==> config.mk <==
export PLATFORM = asap7
export DESIGN_NAME = counter_sequencer
export DESIGN_NICKNAME = d
export VERILOG_FILES = /design/src/rtl/counter_sequencer_pkg.sv /design/src/rtl/counter_sequencer_tick_gen.sv /design/src/rtl/counter_sequencer.sv
export SDC_FILE = /design/constraint.sdc
export NUM_CORES = 1
export LEC_CHECK = 0
export BUFFER_PORTS_ARGS = -buffer_cell BUFx4_ASAP7_75t_R
export CORE_MARGIN = 1
export CORE_UTILIZATION = 42
export CORNER = BC
export CTS_CLUSTER_SIZE = 24
export DETAILED_ROUTE_END_ITERATION = 12
export GPL_TIMING_DRIVEN = 0
export SKIP_CTS_REPAIR_TIMING = 1
export SLEW_MARGIN = 10
export SYNTH_ARGS = -nofsm -noshare
export SYNTH_HDL_FRONTEND = slang
export SYNTH_HIERARCHICAL = 1
export SYNTH_MINIMUM_KEEP_SIZE = 0
export SYNTH_SLANG_ARGS = --single-unit
==> constraint.sdc <==
# times in ps, capacitances in fF
create_clock -name clk_in -period 290 [get_ports clk_in]
set_input_delay 29 -clock clk_in [delete_from_list [all_inputs] [get_ports clk_in]]
set_output_delay 29 -clock clk_in [all_outputs]
set_load 2 [all_outputs]
==> src/rtl/counter_sequencer_pkg.sv <==
// Shared definitions for the lab counter run-control sequencer.
package counter_sequencer_pkg;

  localparam int STATE_W = 2;

  typedef enum logic [STATE_W-1:0] {
    ST_IDLE  = 2'b00,
    ST_RUN   = 2'b01,
    ST_PAUSE = 2'b10,
    ST_DONE  = 2'b11
  } state_t;

endpackage

==> src/rtl/counter_sequencer_tick_gen.sv <==
// Prescaler for the counter sequencer: counts while enabled, strobes wrap on its last cycle.
module tick_gen #(
  parameter int DIV_COUNT = 5_000_000
) (
  input  logic clk_in,
  input  logic reset,
  input  logic en,
  input  logic clr,
  output logic wrap
);

  localparam int PW = (DIV_COUNT > 1) ? $clog2(DIV_COUNT) : 1;
  localparam logic [PW-1:0] LAST = PW'(DIV_COUNT - 1);

  logic [PW-1:0] presc_r;

  // Prescaler register; clr wins over en, and a disabled prescaler holds its value for pause/resume.
  always_ff @(posedge clk_in or posedge reset) begin
    if (reset) begin
      presc_r <= {PW{1'b0}};
    end else if (clr) begin
      presc_r <= {PW{1'b0}};
    end else if (en) begin
      presc_r <= (presc_r == LAST) ? {PW{1'b0}} : presc_r + PW'(1);
    end else begin
      presc_r <= presc_r;
    end
  end

  // The strobe marks the edge on which the prescaler wraps, so the step lands on that same edge.
  assign wrap = en && !clr && (presc_r == LAST);

endmodule

==> src/rtl/counter_sequencer.sv <==
// Run-control sequencer for the 8-bit lab counter: FSM, sampled mode/limit and the count datapath.
module counter_sequencer
  import counter_sequencer_pkg::*;
#(
  parameter int DIV_COUNT = 5_000_000,
  parameter int WIDTH     = 8
) (
  input  logic             clk_in,
  input  logic             reset,
  input  logic             start,
  input  logic             stop,
  input  logic             clear,
  input  logic             up_down,
  input  logic             auto_reload,
  input  logic [WIDTH-1:0] limit,
  output logic [WIDTH-1:0] count,
  output logic             tick,
  output logic             busy,
  output logic             done,
  output logic [1:0]       state
);

  state_t           state_r;
  logic [WIDTH-1:0] count_r;
  logic [WIDTH-1:0] limit_r;
  logic             up_r;
  logic             reload_r;
  logic             tick_r;
  logic             busy_r;
  logic             done_r;

  logic             wrap_s;
  logic             presc_en_s;
  logic             presc_clr_s;
  logic             start_only_s;
  logic             terminal_s;
  logic [WIDTH-1:0] step_val_s;

  // A start that coincides with stop is treated as stop only.
  assign start_only_s = start && !stop;
  // The stop edge itself still advances the prescaler; the frozen value resumes after start.
  assign presc_en_s   = (state_r == ST_RUN) && !clear;
  assign presc_clr_s  = clear || (start_only_s && ((state_r == ST_IDLE) || (state_r == ST_DONE)));

  tick_gen #(
    .DIV_COUNT(DIV_COUNT)
  ) u_tick_gen (
    .clk_in(clk_in),
    .reset (reset),
    .en    (presc_en_s),
    .clr   (presc_clr_s),
    .wrap  (wrap_s)
  );

  // Next count value for a step and whether this step hits the terminal value.
  always_comb begin
    terminal_s = 1'b0;
    step_val_s = count_r;
    if (up_r) begin
      terminal_s = (count_r == limit_r);
      step_val_s = terminal_s ? {WIDTH{1'b0}} : count_r + WIDTH'(1);
    end else begin
      terminal_s = (count_r == {WIDTH{1'b0}});
      step_val_s = terminal_s ? limit_r : count_r - WIDTH'(1);
    end
  end

  // Run-control FSM with registered count, tick and status outputs.
  always_ff @(posedge clk_in or posedge reset) begin
    if (reset) begin
      state_r  <= ST_IDLE;
      count_r  <= {WIDTH{1'b0}};
      limit_r  <= {WIDTH{1'b0}};
      up_r     <= 1'b0;
      reload_r <= 1'b0;
      tick_r   <= 1'b0;
      busy_r   <= 1'b0;
      done_r   <= 1'b0;
    end else begin
      tick_r <= 1'b0;
      if (clear) begin
        state_r <= ST_IDLE;
        count_r <= {WIDTH{1'b0}};
        busy_r  <= 1'b0;
        done_r  <= 1'b0;
      end else begin
        case (state_r)
          ST_IDLE, ST_DONE: begin
            if (start_only_s) begin
              state_r  <= ST_RUN;
              busy_r   <= 1'b1;
              done_r   <= 1'b0;
              up_r     <= up_down;
              reload_r <= auto_reload;
              limit_r  <= limit;
              count_r  <= up_down ? {WIDTH{1'b0}} : limit;
            end else begin
              state_r <= state_r;
            end
          end
          ST_RUN: begin
            // A terminal step without reload ends the run even if stop arrives on the same edge.
            if (wrap_s && terminal_s && !reload_r) begin
              state_r <= ST_DONE;
              busy_r  <= 1'b0;
              done_r  <= 1'b1;
            end else begin
              if (wrap_s) begin
                count_r <= step_val_s;
                tick_r  <= 1'b1;
              end else begin
                count_r <= count_r;
              end
              if (stop) begin
                state_r <= ST_PAUSE;
                busy_r  <= 1'b0;
              end else begin
                state_r <= ST_RUN;
              end
            end
          end
          ST_PAUSE: begin
            if (start_only_s) begin
              state_r <= ST_RUN;
              busy_r  <= 1'b1;
            end else begin
              state_r <= ST_PAUSE;
            end
          end
          default: begin
            state_r <= ST_IDLE;
            count_r <= {WIDTH{1'b0}};
            busy_r  <= 1'b0;
            done_r  <= 1'b0;
          end
        endcase
      end
    end
  end

  assign count = count_r;
  assign tick  = tick_r;
  assign busy  = busy_r;
  assign done  = done_r;
  assign state = state_r;

endmodule
==> run_summary.xml, run 1 <==
<?xml version="1.0" encoding="UTF-8"?>
<metrics>
  <group name="sta">
    <metric name="worst_clock_skew" unit="ps">5.12</metric>
    <metric name="period_minus_ws_final" unit="ps">282</metric>
    <metric name="timing.final.hold_violations" unit="">0</metric>
    <metric name="tightest_slew" unit="ps">153</metric>
    <metric name="timing.fmax" unit="GHz">3.55</metric>
    <metric name="timing.final.max_slew_violations" unit="">0</metric>
    <metric name="max_slew_margin_vs_limit" unit="%">52.3</metric>
    <metric name="setup_viol_count_final" unit="">0</metric>
    <metric name="final.period_utilization" unit="%">97.1</metric>
    <metric name="rsz0062_at_grt" unit="">no</metric>
  </group>
  <group name="drt">
    <metric name="route.final.wire_length" unit="µm">990</metric>
    <metric name="routed_wire_length_per_instance" unit="µm">1.99</metric>
    <metric name="m4RoutedLength" unit="µm">64</metric>
    <metric name="detailroute.via_count" unit="">3449</metric>
    <metric name="remaining_drc_errors" unit="">0</metric>
    <metric name="vias_per_cell" unit="">6.93</metric>
    <metric name="route.layer.m2.wl" unit="µm">447</metric>
    <metric name="final_antenna_net_count" unit="">0</metric>
    <metric name="m3RoutedLength" unit="µm">461</metric>
    <metric name="drt_first_pass_iters" unit="">4</metric>
    <metric name="drt_iter0_markers" unit="">48</metric>
  </group>
  <group name="global_routing">
    <metric name="grt_max_degree" unit="">24</metric>
    <metric name="first_global_vias" unit="">2980</metric>
    <metric name="gr-usage-all-layers" unit="%">7.65</metric>
    <metric name="globalRoute.totalOverflow" unit="">0</metric>
    <metric name="grt_first_pass_wirelength" unit="mm">1.57</metric>
  </group>
  <group name="placed_design">
    <metric name="weighted_congestion_reported_at_the_end_of_routability_driven_placement" unit="">0.540</metric>
    <metric name="port_buffers" unit="">26</metric>
    <metric name="dpl.cell_count" unit="">470</metric>
    <metric name="hpwl" unit="µm">697</metric>
  </group>
  <group name="critical_path">
    <metric name="worst_reg2reg_startpoint" unit="">state[0]</metric>
    <metric name="crit_path_max_fanout" unit="">7</metric>
    <metric name="critical_path_cell_count" unit="">11</metric>
    <metric name="timing.reg2reg.worst_path_depth" unit="">11</metric>
    <metric name="path_delay_family" unit="">simple AND/OR/NAND/NOR gates</metric>
    <metric name="rrSetupSlack" unit="ps">8</metric>
    <metric name="critPathBufInv" unit="">2</metric>
    <metric name="slowest_cell_delay_on_critical_path" unit="ps">51</metric>
    <metric name="critical_path_cell_list" unit="">INVx2 -&gt; AND3x4 -&gt; NAND2x1 -&gt; NOR3x1 -&gt; AND4x1 -&gt; AND2x4 -&gt; AND5x1 -&gt; AO32x1 -&gt; OR2x2 -&gt; BUFx6f -&gt; AO221x2</metric>
    <metric name="critPathRequiredTime" unit="ps">320</metric>
    <metric name="critPathKind" unit="">reg2reg</metric>
    <metric name="arrival_time_of_data_at_the_critical_path_endpoint" unit="ps">312</metric>
    <metric name="kind_of_launch_point_of_the_worst_setup_path" unit="">register</metric>
    <metric name="crit_path_top_delay_cell" unit="">DFFASRHQNx1</metric>
    <metric name="endpoint_kind" unit="">register</metric>
    <metric name="rr_endpoint" unit="">count[2]</metric>
  </group>
  <group name="power">
    <metric name="vdd.ir_drop.worst" unit="mV">4.53</metric>
    <metric name="clockPowerShare" unit="%">25.1</metric>
    <metric name="p_per_cell_area" unit="nW/µm²">9810</metric>
    <metric name="netSwitchingPower" unit="mW">0.209</metric>
    <metric name="seq_power_share" unit="%">35.8</metric>
    <metric name="switching_share" unit="%">37.6</metric>
    <metric name="intPower" unit="mW">0.347</metric>
    <metric name="combinationalPowerShare" unit="%">39.1</metric>
    <metric name="power.static_leakage" unit="nW">31.9</metric>
    <metric name="total_power" unit="mW">0.556</metric>
  </group>
  <group name="clock_tree">
    <metric name="cts_tree" unit="">done</metric>
    <metric name="clock_transition_at_the_registers_of_the_reported_paths" unit="ps">35</metric>
    <metric name="number_of_buffers_on_the_longest_clock_path" unit="">2</metric>
    <metric name="worst_skew_late_latency" unit="ps">44</metric>
    <metric name="cts_num_sinks" unit="">46</metric>
    <metric name="htree_levels" unit="">2</metric>
    <metric name="ctsRootBufferMaster" unit="">BUFx2</metric>
    <metric name="cts_made_buffers" unit="">5</metric>
  </group>
  <group name="cells_and_area">
    <metric name="mostFrequentLayoutCells" unit="">DFFASRHQNx1, TIEHIx1, INVx1</metric>
    <metric name="antenna-diode-count" unit="">0</metric>
    <metric name="syn2layout_area_growth" unit="%">20.7</metric>
    <metric name="fin_nets" unit="">436</metric>
    <metric name="final_cell_count_no_fill" unit="">498</metric>
    <metric name="drive_gt1_share" unit="%">41.2</metric>
  </group>
  <group name="flow_run">
    <metric name="maxCapViolCount" unit="">0</metric>
  </group>
  <group name="yosys">
    <metric name="synthDistinctLibCells" unit="">39</metric>
    <metric name="synth-main-ff-cell" unit="">DFFASRHQNx1</metric>
    <metric name="synth_area" unit="µm²">46.9</metric>
    <metric name="syn_avg_cell_area" unit="µm²">0.145</metric>
    <metric name="yosys_register_bits" unit="">46</metric>
    <metric name="synth_seq_area_share" unit="%">37.1</metric>
    <metric name="number_of_cells_produced_by_synthesis" unit="">324</metric>
    <metric name="postSynth.asyncResetShare" unit="%">100</metric>
    <metric name="yosys_warning_total" unit="">33</metric>
  </group>
  <group name="min_path">
    <metric name="min_from" unit="">limit[7]</metric>
    <metric name="hold-path-cell-count" unit="">2</metric>
    <metric name="worst_hold_path_type" unit="">in2reg</metric>
    <metric name="hold_end" unit="">limit_r[7]</metric>
  </group>
  <group name="floorplanning">
    <metric name="die_width" unit="µm">12.6</metric>
    <metric name="start_util" unit="%">43.5</metric>
    <metric name="core_region_area" unit="µm²">108</metric>
    <metric name="io_pins" unit="">28</metric>
    <metric name="die-height" unit="µm">12.6</metric>
    <metric name="die_outline_area" unit="µm²">158</metric>
    <metric name="number_of_core_rows" unit="">38</metric>
  </group>
  <group name="outcome">
    <metric name="run_status" unit="">finished clean</metric>
  </group>
</metrics>
[registers in the layout, summed over array words and instances (netlist names)]
signal and flops:
limit_r 8, done 1, state 2, tick 1
up_r 1, busy 1, u_tick_gen/presc_r 23, count 8
reload_r 1
[synth_stat cells, drive strengths merged, types with 3 or more instances]
master | instances | area, µm²
AND2 | 18 | 1.63
NAND2 | 22 | 1.92
AO32 | 7 | 0.816
OA21 | 18 | 1.84
OR3 | 17 | 1.49
XOR2 | 18 | 2.92
AND4 | 13 | 1.36
BUF | 17 | 1.82
XNOR2 | 21 | 3.38
INV | 30 | 1.31
AO21 | 4 | 0.350
NOR3 | 3 | 0.481
AND3 | 15 | 1.33
NOR2 | 12 | 1.05
OR2 | 9 | 0.787
OAI21 | 7 | 0.816
OR4 | 11 | 1.12
AO211 | 3 | 0.700
OR5 | 6 | 0.700
AOI21 | 4 | 0.467
OA211 | 4 | 0.467
DFFASRHQN | 46 | 17.4
AO221 | 4 | 0.627
AND5 | 5 | 0.583
[layout make-up]
class,count,area [µm²]
Buffer,16,1.75
Clock buffer,6,0.598
Clock inverter,2,0.175
Fill cell,579,51.4
Inverter,30,1.46
Multi-Input combinational cell,229,26.5
Sequential cell,46,17.4
Tap cell,76,2.22
Tie cell,46,2.01
Timing Repair Buffer,47,4.46
[power by group through the flow]
stage,Combinational (mW),Clock (mW),Sequential (mW)
detailed placement,0.207,0,0.204
floorplan,0.176,0,0.201
global placement,0.207,0,0.204
CTS,0.208,0.144,0.199
global route,0.226,0.149,0.200
finish,0.217,0.140,0.199
[cells by family (layout without fill, tap and decap cells)]
family          count (synthesis)  in the layout  share of synthesized area [%]
simple gates                  132            132                           26.9
xor+xnor                       39             39                           13.4
compound gates                 58             58                           15.7
buf+inv                        47            101                           6.68
flops                          46             46                           37.1
other cells                     2             46                          0.186
[per-stage QoR]
step	setup slack [ps]	cell area [µm²]	utilization (%)	hold WS, ps	TNS, ps
floorplan	0.505	48.9	-	33.9	0
global placement	-29.8	53.8	49.8	39.7	-193
detailed placement	-28.2	53.8	49.8	39.7	-181
CTS	-36.4	54.6	50.5	-5.98	-251
global route	0.841	56.6	52.4	0.343	0
finish	8.34	56.6	52.4	3.55	0
[routing by layer]
layer	global-route usage, %	vias up	part of all wire [%]
M3	14.1	153	47
M1	-	1281	-
M6	0	0	0
M2	20.1	1997	45
M4	1.82	18	6.5
M5	1.48	0	1.7
M7	0	-	0
[worst max path at each step]
stage | to | slack (ps) | from
2_1_floorplan | count[2] | 0.5 | state[0]
3_3_place_gp | count[6] | -30 | state[1]
3_5_place_dp | count[6] | -28 | state[1]
4_1_cts | count[6] | -36 | state[1]
5_1_grt | count[2] | 0.8 | state[0]
6_report | count[2] | 8 | state[0]
No activity file was read; power rests on OpenSTA's default activity.
==> run 2, diff against run 1 <==
--- a/config.mk
+++ b/config.mk
@@ -7,11 +7,12 @@
 export LEC_CHECK = 0
 export BUFFER_PORTS_ARGS = -buffer_cell BUFx4_ASAP7_75t_R
 export CORE_MARGIN = 1
-export CORE_UTILIZATION = 42
+export CORE_UTILIZATION = 53
 export CORNER = BC
 export CTS_CLUSTER_SIZE = 24
 export DETAILED_ROUTE_END_ITERATION = 12
 export GPL_TIMING_DRIVEN = 0
+export PLACE_DENSITY = 0.76
 export SKIP_CTS_REPAIR_TIMING = 1
 export SLEW_MARGIN = 10
 export SYNTH_ARGS = -nofsm -noshare
==> run 2 against run 1 <==
First-iteration DRC count is 110% higher. Critical path type unchanged. Largest cell class unchanged. Utilization is 12 points higher. Global-route usage is 0.90 points higher. Hold slack better by 0.50 ps. Register-to-register slack hardly changed. Clock skew is 1.1 ps lower. Via count is 3.1% lower. Die area is 18% lower. Critical path depth stayed put. Power is 5.5% lower.
==> run_summary.xml, run 2 (same netlist as run 1, synthesis figures left out) <==
<?xml version="1.0" encoding="UTF-8"?>
<metrics>
  <group name="critical_path">
    <metric name="arrival_time_of_data_at_the_critical_path_endpoint" unit="ps">310</metric>
    <metric name="kind_of_launch_point_of_the_worst_setup_path" unit="">register</metric>
    <metric name="crit_path_max_fanout" unit="">7</metric>
    <metric name="critPathRequiredTime" unit="ps">319</metric>
    <metric name="critPathKind" unit="">reg2reg</metric>
    <metric name="endpoint_kind" unit="">register</metric>
  </group>
  <group name="drt">
    <metric name="final_antenna_net_count" unit="">0</metric>
    <metric name="remaining_drc_errors" unit="">0</metric>
    <metric name="routed_wire_length_per_instance" unit="µm">1.92</metric>
    <metric name="vias_per_cell" unit="">7.04</metric>
    <metric name="route.final.wire_length" unit="µm">911</metric>
    <metric name="drt_first_pass_iters" unit="">4</metric>
    <metric name="drt_iter0_markers" unit="">100</metric>
    <metric name="detailroute.via_count" unit="">3343</metric>
  </group>
  <group name="global_routing">
    <metric name="first_global_vias" unit="">3160</metric>
    <metric name="globalRoute.totalOverflow" unit="">0</metric>
    <metric name="grt_first_pass_wirelength" unit="mm">1.48</metric>
    <metric name="grt_max_degree" unit="">24</metric>
    <metric name="gr-usage-all-layers" unit="%">8.55</metric>
  </group>
  <group name="sta">
    <metric name="rsz0062_at_grt" unit="">no</metric>
    <metric name="timing.fmax" unit="GHz">3.56</metric>
    <metric name="final.period_utilization" unit="%">96.9</metric>
    <metric name="post-route-worst-setup-slack" unit="ps">8.99</metric>
    <metric name="tightest_slew" unit="ps">152</metric>
    <metric name="setup_viol_count_final" unit="">0</metric>
    <metric name="timing.final.max_slew_violations" unit="">0</metric>
    <metric name="worst_clock_skew" unit="ps">4.01</metric>
    <metric name="period_minus_ws_final" unit="ps">281</metric>
    <metric name="timing.final.hold_violations" unit="">0</metric>
    <metric name="max_slew_margin_vs_limit" unit="%">52.6</metric>
  </group>
  <group name="cells_and_area">
    <metric name="fin_nets" unit="">421</metric>
    <metric name="filler_cell_count" unit="">470</metric>
    <metric name="syn2layout_area_growth" unit="%">17.0</metric>
    <metric name="multi_input_area" unit="µm²">26.5</metric>
    <metric name="largest_reg_flops" unit="">23</metric>
    <metric name="layout.area.seq" unit="µm²">17.4</metric>
    <metric name="max_flop_register" unit="">u_tick_gen/presc_r</metric>
    <metric name="antenna-diode-count" unit="">0</metric>
    <metric name="final_cell_count_no_fill" unit="">475</metric>
    <metric name="mostFrequentLayoutCells" unit="">DFFASRHQNx1, TIEHIx1, INVx1</metric>
    <metric name="drive_gt1_share" unit="%">39.1</metric>
  </group>
  <group name="placed_design">
    <metric name="port_buffers" unit="">26</metric>
    <metric name="hpwl" unit="µm">672</metric>
    <metric name="place_ws" unit="ps">-24.1</metric>
    <metric name="weighted_congestion_reported_at_the_end_of_routability_driven_placement" unit="">0.586</metric>
    <metric name="dpl.cell_count" unit="">462</metric>
  </group>
  <group name="flow_run">
    <metric name="maxCapViolCount" unit="">0</metric>
  </group>
  <group name="floorplanning">
    <metric name="core_region_area" unit="µm²">85.8</metric>
    <metric name="number_of_core_rows" unit="">34</metric>
    <metric name="die_width" unit="µm">11.4</metric>
    <metric name="start_util" unit="%">54.7</metric>
    <metric name="die-height" unit="µm">11.4</metric>
    <metric name="die_outline_area" unit="µm²">130</metric>
    <metric name="io_pins" unit="">28</metric>
  </group>
  <group name="clock_tree">
    <metric name="cts_made_buffers" unit="">5</metric>
    <metric name="htree_levels" unit="">2</metric>
    <metric name="worst_skew_late_latency" unit="ps">42</metric>
    <metric name="cts_tree" unit="">done</metric>
    <metric name="cts_num_sinks" unit="">46</metric>
    <metric name="number_of_buffers_on_the_longest_clock_path" unit="">2</metric>
    <metric name="ctsRootBufferMaster" unit="">BUFx2</metric>
    <metric name="clock_transition_at_the_registers_of_the_reported_paths" unit="ps">32</metric>
  </group>
  <group name="power">
    <metric name="vdd.ir_drop.worst" unit="mV">2.65</metric>
    <metric name="power.static_leakage" unit="nW">30.2</metric>
    <metric name="p_per_cell_area" unit="nW/µm²">9560</metric>
  </group>
  <group name="min_path">
    <metric name="worst_hold_path_type" unit="">in2reg</metric>
  </group>
  <group name="outcome">
    <metric name="run_status" unit="">finished clean</metric>
  </group>
</metrics>
==> run 2: changes by cell type in the layout (fill, tap and decap cells not counted) <==
cell / before / now
BUFx3: 19 / 10
BUFx6f: 8 / 7
BUFx12: 1 / 0
INVx5: 2 / 1
BUFx2: 15 / 12
==> run 2: per-stage QoR <==
step	setup TNS [ps]	power (mW)	utilization, %	instance area (µm²)	hold slack [ps]
6_report	0	0.525	64.0	54.9	4.05
5_1_grt	0	0.540	64.0	54.9	1.40
4_1_cts	-201	0.520	63.2	54.2	-2.05
3_5_place_dp	-150	0.410	62.5	53.6	39.7
3_3_place_gp	-160	0.408	62.5	53.6	39.6
2_1_floorplan	0	0.377	-	48.9	33.9
==> run 2: layout make-up <==
type	count	share of cell area, %
tap	68	3.61
sequential	46	31.7
inverter	30	2.65
clock inverter	1	0.133
tie	46	3.66
clock buffer	7	0.929
timing repair buffer	32	5.76
multi-input combinational	229	48.3
buffer	16	3.19
==> run 2: where the power goes <==
part,internal (mW),switching (mW)
clock,0.0343,0.0798
combinational,0.116,0.0959
sequential,0.175,0.0237
total,0.326,0.199
==> run 2: worst paths after layout <==
kind,from,end,slack (ps),cells after the start
worst min-delay path,limit[3],limit_r[3],4,2
max in group asynchronous,reset,up_r,238,2
min in group asynchronous,reset,u_tick_gen/presc_r[15],23,2
worst max register to register,state[0],count[1],9,11
worst min register to register,done,done,39,1
worst max-delay path,state[0],count[1],9,11
==> run 2: worst max-delay path: stages, from the launching register on <==
cell,delay [ps]
DFFASRHQNx1,58
INVx2,13
AND3x4,26
NAND2x1,9
NOR3x1,11
AND4x1,26
AND2x4,19
AND5x1,30
AO32x1,22
OR2x2,16
BUFx6f,14
AO221x2,21
==> run 2: layer usage <==
metal	vias to the layer above	track usage (%)	routed length (µm)
M1	1250	-	-
M2	1876	18.7	336
M3	193	18.9	481
M4	24	1.65	69
M5	0	2.02	23
M6	0	0	0
M7	-	0	0
